===== config.mk =====
export PLATFORM = ihp-sg13g2
export DESIGN_NAME = serial_adder_ctrl
export DESIGN_NICKNAME = d
export VERILOG_FILES = /design/src/rtl/serial_adder_pkg.sv /design/src/rtl/fa_cell.sv /design/src/rtl/serial_adder_ctrl.sv
export SDC_FILE = /design/constraint.sdc
export NUM_CORES = 1
export LEC_CHECK = 0
export ABC_AREA = 1
export BUFFER_PORTS_ARGS = -buffer_cell sg13g2_buf_2
export CORE_ASPECT_RATIO = 1.2
export CORE_MARGIN = 25
export CORE_UTILIZATION = 25
export DETAILED_ROUTE_END_ITERATION = 8
export GPL_ROUTABILITY_DRIVEN = 0
export HOLD_SLACK_MARGIN = 0.15
export PLACE_DENSITY_LB_ADDON = 0.2
export SETUP_SLACK_MARGIN = 0.5
export SYNTH_ARGS = -nofsm -noshare
export SYNTH_HDL_FRONTEND = slang
export SYNTH_SLANG_ARGS = --single-unit

===== constraint.sdc =====
create_clock -name clk -period 1.85 [get_ports clk]
set_clock_uncertainty 0.2 [all_clocks]
set_input_delay 0.37 -clock clk [delete_from_list [all_inputs] [get_ports clk]]
set_output_delay 0.37 -clock clk [all_outputs]
set_load 0.02 [all_outputs]

===== src/rtl/serial_adder_pkg.sv =====
// serial_adder_pkg: shared FSM state encoding and default width for the bit-serial adder.
package serial_adder_pkg;
  typedef enum logic [1:0] {IDLE = 2'b00, RUN = 2'b01, DONE = 2'b10} state_t;
  localparam int DEFAULT_WIDTH = 8;
endpackage


===== src/rtl/fa_cell.sv =====
// fa_cell: combinational 1-bit full adder.
module fa_cell (
  input  logic a,
  input  logic b,
  input  logic cin,
  output logic s,
  output logic cout
);
  assign s    = a ^ b ^ cin;
  assign cout = (a & b) | (cin & (a ^ b));
endmodule


===== src/rtl/serial_adder_ctrl.sv =====
// serial_adder_ctrl: bit-serial add/subtract engine, one bit per cycle LSB first,
// with valid/ready command and result handshakes.
module serial_adder_ctrl
  import serial_adder_pkg::*;
#(
  parameter int WIDTH = DEFAULT_WIDTH
) (
  input  logic             clk,
  input  logic             rst_n,
  input  logic             start_valid,
  output logic             start_ready,
  input  logic [WIDTH-1:0] op_a,
  input  logic [WIDTH-1:0] op_b,
  input  logic             sub,
  output logic             res_valid,
  input  logic             res_ready,
  output logic [WIDTH-1:0] sum,
  output logic             carry_out,
  output logic             overflow,
  output logic             busy
);
  localparam int CW = $clog2(WIDTH);

  state_t state, next;
  logic [WIDTH-1:0] reg_a, reg_b, res_sh;
  logic [CW-1:0] bit_cnt;
  logic carry, c_msb_in, s, c, last, pen;

  fa_cell u_fa (.a(reg_a[0]), .b(reg_b[0]), .cin(carry), .s(s), .cout(c));

  assign last = bit_cnt == CW'(WIDTH - 1);
  assign pen  = bit_cnt == CW'(WIDTH - 2);

  always_ff @(posedge clk or negedge rst_n)
    if (!rst_n) state <= IDLE;
    else state <= next;

  always_comb begin
    next = state;
    case (state)
      IDLE:    next = start_valid ? RUN : IDLE;
      RUN:     next = last ? DONE : RUN;
      DONE:    next = res_ready ? IDLE : DONE;
      default: next = IDLE;
    endcase
  end

  always_comb begin
    start_ready = state == IDLE;
    busy        = state == RUN;
    res_valid   = state == DONE;
  end

  always_ff @(posedge clk or negedge rst_n)
    if (!rst_n) begin
      reg_a     <= '0;
      reg_b     <= '0;
      res_sh    <= '0;
      bit_cnt   <= '0;
      carry     <= 1'b0;
      c_msb_in  <= 1'b0;
      sum       <= '0;
      carry_out <= 1'b0;
      overflow  <= 1'b0;
    end else if (start_valid && start_ready) begin
      reg_a   <= op_a;
      reg_b   <= sub ? ~op_b : op_b;
      carry   <= sub;
      bit_cnt <= '0;
    end else if (busy) begin
      reg_a   <= reg_a >> 1;
      reg_b   <= reg_b >> 1;
      res_sh  <= {s, res_sh[WIDTH-1:1]};
      carry   <= c;
      bit_cnt <= bit_cnt + CW'(1);
      // carry out of bit WIDTH-2 is the carry into the MSB
      if (pen) c_msb_in <= c;
      if (last) begin
        sum       <= {s, res_sh[WIDTH-1:1]};
        carry_out <= c;
        overflow  <= c_msb_in ^ c;
      end
    end
endmodule


==> summary.md, run 1 <==
| Metric | Value |
|---|---|
| Standard-cell rows | 32 |
| CORE AREA | around 13000 um2 |
| Number of clock buffers inserted by TritonCTS | 9 |
| Setup violators final | 0 |
| Post-route antenna net violation count | 0 |
| Proportion of layout cells with a drive suffix above 1 | 0.189 |
| RR Startpoint | bit_cnt[0] |
| First-pass detailed-route iteration total | 4 |
| Outcome | finished, final reports clean |
| Type of element launching the critical path | register |
| CTS tree | done |
| Primary FF master, synth | sg13g2_dfrbpq_1 |
| DIE AREA | ~27000 um2 |
| Residual overflow from global routing | 0 |
| FILL cells | 835 |
| Tapcells | 0 |
| Synthesized net count | 218 |
| Worst hold path depth | 2 |
| Critical Path, Cell by Cell | dlygate4sd3_1 -> inv_1 -> nand2_1 -> nor3_1 -> nand2_1 -> o21ai_1 |
| Clock transition at the registers of the reported paths | 0.04 ns |
| Global-route wire length before repair | 10.7 mm |
| Total DRC errors in the routed layout | 0 |
| Width of the chip | roughly 150 um |
| Reg2reg path depth | 6 |
| Register area share after synthesis | 0.596 |
| # H-tree levels | 3 |
| Max-fanout violation count | 0 |
| Gate count after technology mapping | between 150 and 200 |
| Total power | 0.00358 W |
| DR WL Metal4 | 67 um |
| Vias in the first global route | between 1500 and 2000 |
| Antenna diodes | 0 |
| Hold/Removal Path Class | register to register |
| Cell with the biggest individual delay on the critical path | sg13g2_dlygate4sd3_1 |
| Hold path startpoint | reg_a[7] |
| Root buf cell | sg13g2_buf_4 |
| Synthesized cell area | 3290 um2 |
| Dpl cells | about 240 |
| Post-synthesis cell type with the largest combined area | sg13g2_dfrbpq_1 |
| Final number of hold-violating endpoints | 0 |
| Post-synth top cells | 45 x sg13g2_nand2_1, 40 x sg13g2_dfrbpq_1, 24 x sg13g2_inv_1, 22 x sg13g2_o21ai_1, 13 x sg13g2_nor2_1 |
| Area share of the leading cell type in the synthesized netlist | 0.596 |
| Worst setup path startpoint | bit_cnt[0] |
| Number of standard cells in the final layout excluding fillers | 301 |
| Worst skew pair latency | approximately 0.23 ns |
| Final min period | 1.28 ns |
| Hold slack | 0.151 ns |
| Post-Route Setup TNS | 0 ns |
| Crit-path most repeated cell | sg13g2_nand2_1 |
| Maximum number of pins on one net before global-route repair | 9 |
| Max capacitance violation total | 0 |
| Initial antenna violation count | 0 |
| Routed vias | 1579 |
| Detailed-routing wirelength on Metal2 | between 3 and 4 mm |
| Routed wirelength normalized by instance count | between 20 and 25 um |
| Reg2Reg Capture Point | c_msb_in |
| Total global routing track utilization | 0.0353 |
| Most frequent cell after synthesis | sg13g2_nand2_1 |
| Final net count | between 300 and 400 |
| Register bit total from synthesis | 40 |
| Static leakage | 524 nW |
| Achievable clock frequency | 783 MHz |
| Maximum ir drop on the vdd rail | ~0.015 V |
| Slew of the pin with the lowest slew margin | 0.252 ns |
| Floorplan die height | 176 um |
| Initial core utilization | 0.261 |
| Area used by sequential logic in the layout | 1960 um2 |
| Worst slew margin relative to its limit | 0.899 |
| Final Util | 0.366 |
| Buffers from clock root to sink, at most | 2 |
| Count of input and output buffers | 33 |
| Largest cells by area after synthesis | sg13g2_dfrbpq_1 60%, sg13g2_nand2_1 9.9%, sg13g2_o21ai_1 6.1%, sg13g2_inv_1 4.0%, sg13g2_xor2_1 3.1% |
| Per-cell via count in the routed design | between 5 and 6 |
| Crit share post-route | 0.690 |
| Setup repair after global routing missed its margin | false |
| Number of warnings reported in the yosys synthesis log | 1 |
| Half-perimeter wire length after placement | 4.44 mm |
| Routed wire length | 6.45 mm |
| Data arrival time of the critical path | 1.17 ns |
| Endpoint required time on the critical path | 1.75 ns |
| Critical path class | register to register |
| Yosys cell types | 22 |
| End point of the most critical hold path | reg_a[6] |
| Slew Viols, Final | 0 |
| Reg-to-reg setup timing slack | approximately 0.57 ns |
| CP peak stage delay | between 0.3 and 0.4 ns |
| Layout Area Growth over Synthesis | 40.4% |
| Metal3 WL | about 3.2 mm |
| Sinks on the clock net | 40 |
| Syn_area_per_cell | 16.7 um2 |
| Crit. End Element | register |
| Highest net fanout along the worst path | 3 |
| Total area of multi-input combinational cells | 1100 um2 |
| Violation count after the first detailed-route iteration | 35 |
| Number of top-level design ports | 34 |
| Power per cell area | just under 800 nW/um2 |
[stage by stage]
| step | instance area, um2 | worst slack [ns] |
|---|---|---|
| final | 4610 | 0.573 |
| after global routing | 4610 | 0.502 |
| after global placement | 3650 | 0.403 |
| after floorplan | 3290 | 0.693 |
| after detailed placement | 3650 | 0.404 |
| after CTS | 4580 | 0.513 |
[area by class of cell]
cell class	count	area share
Timing Repair Buffer	102	0.274
Clock buffer	9	0.0283
Multi-Input combinational cell	123	0.239
Inverter	27	0.0342
Sequential cell	40	0.425
[worst max-delay path by stage]
stage / end / slack, ns / cells after the start
2_1_floorplan: carry / 0.69 / 7
3_3_place_gp: reg_b[7] / 0.40 / 7
3_5_place_dp: reg_b[7] / 0.40 / 7
4_1_cts: reg_b[7] / 0.51 / 7
5_1_grt: reg_b[7] / 0.50 / 7
6_report: c_msb_in / 0.57 / 6
[repair_timing]
item | CTS | global route
resized for setup | 2 | 5
hold buffers | 48 | 0
pin swaps | 1 | 0
setup endpoints to repair | 15 | 9
endpoints found under the hold margin | 39 | 0
setup buffers | 1 | 1
[worst max-delay path: cells and delay by family (launching register included)]
kind / cells / cell delay (ns)
buffers and inverters: 2 / 0.44
AO/OA/AOI/OAI: 1 / 0.04
AND/OR/NAND/NOR: 3 / 0.29
flip-flops: 1 / 0.18
[power breakdown]
group / internal, W / switching (W)
sequential: 0.00173 / 0.0000803
combinational: 0.000761 / 0.000647
clock: 0.000178 / 0.000190
[layer usage]
metal   global-route usage  vias up  part of all wire
Metal5                   0        -                 0
Metal1                   -      875                 -
Metal3              0.0618        9              0.50
Metal4                   0        0             0.010
Metal2              0.0812      695              0.49
[logic make-up after synthesis]
logic type / synth area share
flip-flops: 0.596
multiplexers: 0.00552
AO/OA/AOI/OAI: 0.115
buffers and inverters: 0.0679
XOR/XNOR: 0.0353
AND/OR/NAND/NOR: 0.180
[layout by cell type (no fill, tap or decap)]
cell / instances
sg13g2_buf_4: 10
sg13g2_a21oi_1: 8
sg13g2_nand3b_1: 1
sg13g2_o21ai_1: 22
sg13g2_mux2_1: 1
sg13g2_buf_1: 16
sg13g2_inv_2: 3
sg13g2_buf_2: 36
sg13g2_nand2_2: 1
sg13g2_nor2_2: 2
sg13g2_dlygate4sd2_1: 1
sg13g2_inv_4: 1
sg13g2_nor2_1: 13
sg13g2_a22oi_1: 7
sg13g2_xnor2_1: 1
sg13g2_nand3_1: 10
sg13g2_inv_1: 23
sg13g2_nor3_1: 1
sg13g2_dlygate4sd3_1: 47
sg13g2_dfrbpq_1: 40
sg13g2_nand2_1: 45
sg13g2_buf_8: 1
sg13g2_nor3_2: 1
sg13g2_nand2b_1: 1
sg13g2_a21oi_2: 2
sg13g2_xor2_1: 7
[registers in the layout, indices dropped and copies added (netlist names)]
| signal | cells |
|---|---|
| carry | 1 |
| carry_out | 1 |
| reg_b | 8 |
| res_sh | 7 |
| overflow | 1 |
| c_msb_in | 1 |
| reg_a | 8 |
| bit_cnt | 3 |
| state | 2 |
| sum | 8 |
Note: power is estimated with default switching activity, not from simulation.
==> run 2: changes to the inputs <==
- ABC_AREA: 1 -> 0
- clock period: 1.85 -> 1.3 ns (I/O delays scaled with it)
==> summary.md, run 2 <==
| Metric | Value |
|---|---|
| Outcome | complete, but fails checks |
| Violated checks | negative hold slack |
| Relative contribution of sequential cells to total power | 0.508 (+0.004) |
| Routed vias | 1295 (-18%) |
| Primary FF master, synth | sg13g2_dfrbpq_1 |
| Hold/Removal Path Class | input pin to register |
| Final net count | 260 (-20%) |
| Width of the chip | 154 um (-0.73%) |
| Slew Viols, Final | 0 (unchanged) |
| Initial antenna violation count | 0 (unchanged) |
| Routed wirelength normalized by instance count | 25.6 um (+19%) |
| Critical Path, Cell by Cell | nand2b_2 -> inv_8 -> buf_2 -> buf_8 -> a21oi_2 -> buf_2 -> buf_8 -> a21o_1 |
| Number of top-level design ports | 34 (unchanged) |
| Final min period | 1.22 ns (-0.0612 ns) |
| Max-fanout violation count | 0 (unchanged) |
| DIE AREA | 26700 um2 (-1.5%) |
| CORE AREA | 12400 um2 (-1.4%) |
| Worst hold path depth | 3 (+1) |
| Net Sw Power | 0.00126 W (+38%) |
| GR Util Metal2 | 0.0718 (-0.00939) |
| Reg-to-reg setup timing slack | 0.08 ns (-0.49 ns) |
| Combinational fraction of design power | 0.394 (about the same) |
| Global routing Metal4 resource utilization | 0 (unchanged) |
| Maximum ir drop on the vdd rail | 0.00692 V (-54%) |
| Gate count after technology mapping | 154 (-22%) |
| Largest cells by area after synthesis | sg13g2_dfrbpq_1 61%, sg13g2_mux2_1 9.6%, sg13g2_nand2_1 7.9%, sg13g2_a22oi_1 5.1%, sg13g2_xor2_1 3.6% |
| Violation count after the first detailed-route iteration | 40 (+14%) |
| Achievable clock frequency | 823 MHz (+5.0%) |
| Post-synthesis cell type with the largest combined area | sg13g2_dfrbpq_1 |
| Internal Dissipation | 0.00407 W (+53%) |
| Synthesized net count | 175 (-20%) |
| Post-Route Setup TNS | 0 ns (unchanged) |
| Setup violators final | 0 (unchanged) |
| Vias in the first global route | 1458 (-18%) |
| Reg2Reg Capture Point | bit_cnt[0] |
| Register bit total from synthesis | 40 (unchanged) |
| Root buf cell | sg13g2_buf_4 |
| Total DRC errors in the routed layout | 0 (unchanged) |
| Routed wire length | 6.06 mm (-6.1%) |
| Static leakage | 530 nW (+1.3%) |
| First-pass detailed-route iteration total | 4 (unchanged) |
| Most frequent cells in the layout | 29 x sg13g2_nand2_1, 29 x sg13g2_dfrbpq_1, 29 x sg13g2_buf_2 |
| Busiest layer in global routing | Metal2 |
| Power per cell area | 1180 nW/um2 (+52%) |
| Initial core utilization | 0.259 (-0.00204) |
| Hold slack | -0.0118 ns (-0.162 ns) |
| Endpoint required time on the critical path | 1.21 ns (-0.54 ns) |
| Sinks on the clock net | 40 (unchanged) |
| CTS tree | done |
| Critical path class | register to register |
| Data arrival time of the critical path | 1.13 ns (-0.04 ns) |
| Register area share after synthesis | 0.610 (+0.0132) |
| Yosys cell types | 23 (+4.5%) |
| Highest net fanout along the worst path | 6 (+3) |
| Post-synth top cells | 40 x sg13g2_dfrbpq_1, 35 x sg13g2_nand2_1, 17 x sg13g2_mux2_1, 15 x sg13g2_a22oi_1, 8 x sg13g2_xor2_1 |
| Total global routing track utilization | 0.0332 (-0.00204) |
| Maximum number of pins on one net before global-route repair | 9 (unchanged) |
| Number of clock buffers inserted by TritonCTS | 9 (unchanged) |
| Syn_area_per_cell | 20.9 um2 (+25%) |
| Global-route wire length before repair | 9.55 mm (-11%) |
| Worst slew margin relative to its limit | 0.920 (+0.0205) |
| Crit. End Element | register |
| Clock transition at the registers of the reported paths | 0.04 ns (about the same) |
| Antenna diodes | 0 (unchanged) |
| Crit share post-route | 0.935 (+0.245) |
| Count of input and output buffers | 33 (unchanged) |
| Residual overflow from global routing | 0 (unchanged) |
| Post-route antenna net violation count | 0 (unchanged) |
| Clock network fraction of total power | 0.098 (-0.005) |
| CP peak stage delay | 0.19 ns (-0.19 ns) |
| Buffers from clock root to sink, at most | 2 (unchanged) |
| Per-cell via count in the routed design | 5.46 (+4.2%) |
| Number of warnings reported in the yosys synthesis log | 1 (unchanged) |
| Setup crit end | bit_cnt[0] |
| GR Layer Usage Metal3 | 0.0618 (about the same) |
| Setup repair after global routing missed its margin | true |
| Switching power as a share of total power | 0.237 (-0.0190) |
| RR Startpoint | state[1] |
| Half-perimeter wire length after placement | 4.23 mm (-4.7%) |
| Area share of the leading cell type in the synthesized netlist | 0.610 (+0.0132) |
| Regs by FF count | reg_a x8, reg_b x8, sum x8 |
| Worst skew pair latency | 0.23 ns (about the same) |
| Floorplan die height | 174 um (-0.77%) |
| Synthesized cell area | 3220 um2 (-2.2%) |
| Type of element launching the critical path | register |
| Max capacitance violation total | 0 (unchanged) |
| Most frequent cell after synthesis | sg13g2_dfrbpq_1 |
| # H-tree levels | 3 (unchanged) |
| Layout Area Growth over Synthesis | 40.4% (about the same) |
| Standard-cell rows | 32 (unchanged) |
| Proportion of layout cells with a drive suffix above 1 | 0.397 (+0.207) |
| Cell with the biggest individual delay on the critical path | sg13g2_dfrbpq_2 |
| Tapcells | 0 (unchanged) |
| Worst setup path startpoint | state[1] |
| Final number of hold-violating endpoints | 1 (+1) |
| Slew of the pin with the lowest slew margin | 0.201 ns (-0.0515 ns) |
| Reg2reg path depth | 8 (+2) |
run 2: critical path: cells and delay by family, from the launching register on:
kind                   cells  cell delay [ns]
AO/OA/AOI/OAI              2             0.20
buffers and inverters      5             0.39
flip-flops                 1             0.19
AND/OR/NAND/NOR            1             0.12
run 2: power by group through the flow:
stage / registers (W) / logic (W) / clock network (W)
after floorplan: 0.00271 / 0.000764 / 0
after global placement: 0.00268 / 0.00118 / 0
after detailed placement: 0.00269 / 0.00118 / 0
after CTS: 0.00271 / 0.00198 / 0.000536
after global routing: 0.00276 / 0.00228 / 0.000597
final: 0.00271 / 0.00210 / 0.000523
run 2: cell families after synthesis:
kind of cell,synth area share
AOI/OAI and AO/OA,0.0884
and+or+nand+nor,0.120
muxes,0.0960
xor gates and xnor gates,0.0497
buffers and inverters,0.0361
DFF,0.610
run 2: repair_timing:
item	in CTS	in global routing
gates resized for setup	54	18
pin swaps	2	5
setup endpoints to repair	53	53
hold endpoints to repair	36	23
setup buffers	25	2
run 2: per-stage QoR:
step / utilization / setup slack (ns) / cell area (um2) / cells / total power [W]
2_1_floorplan: - / 0.132 / 3220 / 154 / 0.00347
3_3_place_gp: 0.291 / 0.0975 / 3620 / 201 / 0.00387
3_5_place_dp: 0.291 / 0.0731 / 3620 / 201 / 0.00387
4_1_cts: 0.354 / 0.0864 / 4400 / 235 / 0.00522
5_1_grt: 0.363 / 0.0243 / 4510 / 237 / 0.00564
6_report: 0.363 / 0.0845 / 4510 / 237 / 0.00533
run 2: cell type report:
cell class                 count  area, um2
multi-input combinational    104       1180
clock buffer                   9        131
sequential                    40       1980
fill                         791       7910
inverter                       2       23.6
timing repair buffer          82       1200
run 2: metal layers:
metal | wire length, um | vias to the layer above | part of all wire
Metal4 | 48 | 0 | 0.0079
Metal5 | 0 | - | 0
Metal2 | 3020 | 559 | 0.50
Metal3 | 2990 | 7 | 0.49
Metal1 | - | 729 | -
run 2: worst min path at each step:
| stage | end | slack [ns] | from |
|---|---|---|---|
| final | reg_a[7] | -0.01 | op_a[7] |
| after global routing | reg_a[7] | -0.03 | op_a[7] |
| after detailed placement | reg_b[4] | 0.08 | reg_b[4] |
| after floorplan | reg_a[1] | 0.07 | reg_a[1] |
| after CTS | reg_a[7] | -0.02 | op_a[7] |
| after global placement | reg_b[3] | 0.08 | reg_b[3] |
==> run 3: changes to the inputs <==
- SYNTH_HIERARCHICAL: default -> 1
==> summary.md, run 3 <==
| Metric | Value |
|---|---|
| Outcome | finished, final reports clean |
| Floorplan die height | 175 um (+0.64%) |
| Critical path class | register to output port |
| Number of warnings reported in the yosys synthesis log | 4 (+3) |
| Area used by sequential logic in the layout | 1980 um2 (about the same) |
| Register bit total from synthesis | 40 (unchanged) |
| Max capacitance violation total | 0 (unchanged) |
| Final net count | 245 (-5.8%) |
| CORE AREA | 12500 um2 (+0.93%) |
| Clock network fraction of total power | 0.099 (about the same) |
| Worst skew pair latency | 0.22 ns (about the same) |
| Post-Route Setup TNS | 0 ns (unchanged) |
| Cell area after layout | 4400 um2 (-2.5%) |
| Total DRC errors in the routed layout | 0 (unchanged) |
| Final min period | 1.19 ns (-0.0228 ns) |
| Setup repair after global routing missed its margin | true |
| Largest family of logic cells by synthesized area | multiplexers |
| Standard-cell rows | 32 (unchanged) |
| Crit. End Element | output port |
| Residual overflow from global routing | 0 (unchanged) |
| Antenna diodes | 0 (unchanged) |
| Static leakage | 543 nW (+2.4%) |
| Layout Area Growth over Synthesis | 34.5% |
| CTS tree | done |
| Routed vias | 1207 (-6.8%) |
| Internal Dissipation | 0.00398 W (-2.2%) |
| Net Sw Power | 0.00120 W (-5.3%) |
| Vias in the first global route | 1367 (-6.2%) |
| Sinks on the clock net | 40 (unchanged) |
| Proportion of synthesized area in mux cells | 0.161 (+0.0648) |
| Post-placement cell area | 3710 um2 (+2.4%) |
| DIE AREA | 27100 um2 (+1.2%) |
| Post-synthesis cell type with the largest combined area | sg13g2_dfrbpq_1 |
| Gate count after technology mapping | 147 (-4.5%) |
| Most frequent cells in the layout | 29 x sg13g2_mux2_1, 28 x sg13g2_dfrbpq_1, 28 x sg13g2_buf_2 |
| Setup violators final | 0 (unchanged) |
| Synthesized net count | 168 (-4.0%) |
| Maximum number of pins on one net before global-route repair | 9 (unchanged) |
| Maximum ir drop on the vdd rail | 0.00670 V (-3.1%) |
| Final number of hold-violating endpoints | 0 (-1) |
| Buffers from clock root to sink, at most | 2 (unchanged) |
| Most frequent cell after synthesis | sg13g2_dfrbpq_1 |
| Achievable clock frequency | 838 MHz (+1.9%) |
| Largest cells by area after synthesis | sg13g2_dfrbpq_1 60%, sg13g2_mux2_1 16%, sg13g2_o21ai_1 3.6%, sg13g2_xor2_1 3.5%, sg13g2_a22oi_1 3.0% |
| FILL cells | 801 (+1.3%) |
| Width of the chip | 154 um (+0.61%) |
| Register area share after synthesis | 0.599 (-0.0109) |
| Initial antenna violation count | 0 (unchanged) |
| Type of element launching the critical path | register |
| Relative contribution of sequential cells to total power | 0.523 (+0.015) |
| Most common cell after layout, fill and taps aside | sg13g2_mux2_1 |
| Routed wirelength normalized by instance count | 26.0 um (+1.7%) |
| Proportion of layout cells with a drive suffix above 1 | 0.383 (-0.0137) |
| Per-cell via count in the routed design | 5.44 (-0.50%) |
| Highest net fanout along the worst path | 3 (-3) |
| Routed wire length | 5.77 mm (-4.8%) |
| Hold/Removal Path Class | input pin to register |
| Max-fanout violation count | 0 (unchanged) |
| Switching power as a share of total power | 0.231 (-0.00580) |
| # H-tree levels | 3 (unchanged) |
| Area share of the leading cell type in the synthesized netlist | 0.599 (-0.0109) |
| Regs by FF count | reg_a x8, reg_b x8, sum x8 |
| Xor/xnor share of the synthesized area | 0.0532 (+0.00355) |
| Count of input and output buffers | 33 (unchanged) |
| Primary FF master, synth | sg13g2_dfrbpq_1 |
| Clock transition at the registers of the reported paths | 0.04 ns (about the same) |
| Combinational fraction of design power | 0.378 (-0.016) |
| Hold slack | 0.00932 ns (+0.0211 ns) |
| Post-synthesis share of cell area spent on and, or, nand and nor gates | 0.0593 (-0.0609) |
| Power per cell area | 1180 nW/um2 (-0.48%) |
| Worst slew margin relative to its limit | 0.921 (about the same) |
| Number of clock buffers inserted by TritonCTS | 9 (unchanged) |
| Tapcells | 0 (unchanged) |
| Syn_area_per_cell | 22.3 um2 (+6.7%) |
| Total global routing track utilization | 0.0310 (-0.00221) |
| Violation count after the first detailed-route iteration | 49 (+23%) |
| Compound-cell area share of the yosys netlist | 0.0781 (-0.0104) |
| Synthesized cell area | 3270 um2 (+1.8%) |
| First-pass detailed-route iteration total | 4 (unchanged) |
| Post-route antenna net violation count | 0 (unchanged) |
| Half-perimeter wire length after placement | 4.31 mm (+1.9%) |
| Number of top-level design ports | 34 (unchanged) |
| Initial core utilization | 0.261 (+0.00223) |
| Slew of the pin with the lowest slew margin | 0.199 ns (-0.00161 ns) |
| Crit share post-route | 0.917 (-0.0175) |
| Global-route wire length before repair | 9.03 mm (-5.4%) |
| Root buf cell | sg13g2_buf_4 |
| Post-synth top cells | 40 x sg13g2_dfrbpq_1, 29 x sg13g2_mux2_1, 13 x sg13g2_o21ai_1, 11 x sg13g2_inv_1, 9 x sg13g2_a22oi_1 |
| Data arrival time of the critical path | 0.73 ns (-0.40 ns) |
| Endpoint required time on the critical path | 0.84 ns (-0.37 ns) |
| Yosys cell types | 24 (+4.3%) |
| Slew Viols, Final | 0 (unchanged) |
| Total area of multi-input combinational cells | 1170 um2 (-0.15%) |
-- run 3: changes by cell type after synthesis, sizes merged, moves of 6 or more --
cell | previous run | this run
nand2 | 35 | 2
mux2 | 17 | 29
inv | 2 | 12
o21ai | 6 | 13
a22oi | 15 | 9
-- run 3: power by group through the flow --
stage	Combinational (W)	Clock (W)	Sequential [W]
2_1_floorplan	0.000900	0	0.00270
6_report	0.00196	0.000512	0.00271
5_1_grt	0.00213	0.000583	0.00276
4_1_cts	0.00193	0.000538	0.00271
3_5_place_dp	0.00135	0	0.00268
3_3_place_gp	0.00134	0	0.00268
-- run 3: layout make-up --
type | instances | area share
inverters | 12 | 0.0177
repair buffers | 73 | 0.236
multi-input cells | 88 | 0.267
flip-flops and latches | 40 | 0.450
clock buffers | 9 | 0.0297
-- run 3: cell families after synthesis --
logic type                Yosys count
xor gates and xnor gates           12
muxes                              29
DFF                                40
and+or+nand+nor                    21
AOI/OAI and AO/OA                  26
buffers and inverters              19
-- run 3: per-stage QoR --
step	cells	power [W]	utilization	setup slack (ns)
after floorplan	147	0.00360	-	0.157
after global placement	191	0.00402	0.295	0.101
after detailed placement	191	0.00403	0.295	0.0671
after CTS	217	0.00518	0.344	0.0868
after global routing	222	0.00548	0.351	0.0499
final	222	0.00517	0.351	0.107
-- run 3: path summary, 6_finish.rpt --
kind,startpoint,endpoint,slack [ns],cells past startpoint
worst max-delay path,state[1],busy,0.11,4
worst min-delay path,op_a[7],reg_a[7],0.009,3
worst max register to register,state[1],reg_a[5],0.11,6
worst min register to register,reg_a[7],reg_a[7],0.10,2
max in group asynchronous,rst_n,sum[4],0.55,3
min in group asynchronous,rst_n,bit_cnt[2],0.10,1
-- run 3: worst max-delay path: stages (launching register included) --
cell and delay [ns]:
sg13g2_dfrbpq_2 0.19, sg13g2_nand2b_2 0.15, sg13g2_inv_8 0.04, sg13g2_buf_16 0.07
sg13g2_buf_8 0.07
-- run 3: repair_timing --
item | 4_1_cts | 5_1_grt
hold endpoints to repair | 41 | 30
resized for setup | 45 | 8
setup buffers | 17 | 5
pin swaps | 2 | 2
endpoints found under the setup margin | 61 | 53
-- run 3: routing by layer --
metal	vias to the layer above	wire (um)	global-route usage
Metal2	510	3360	0.0806
Metal4	0	0	0
Metal1	697	-	-
Metal3	0	2410	0.0473
Metal5	-	0	0
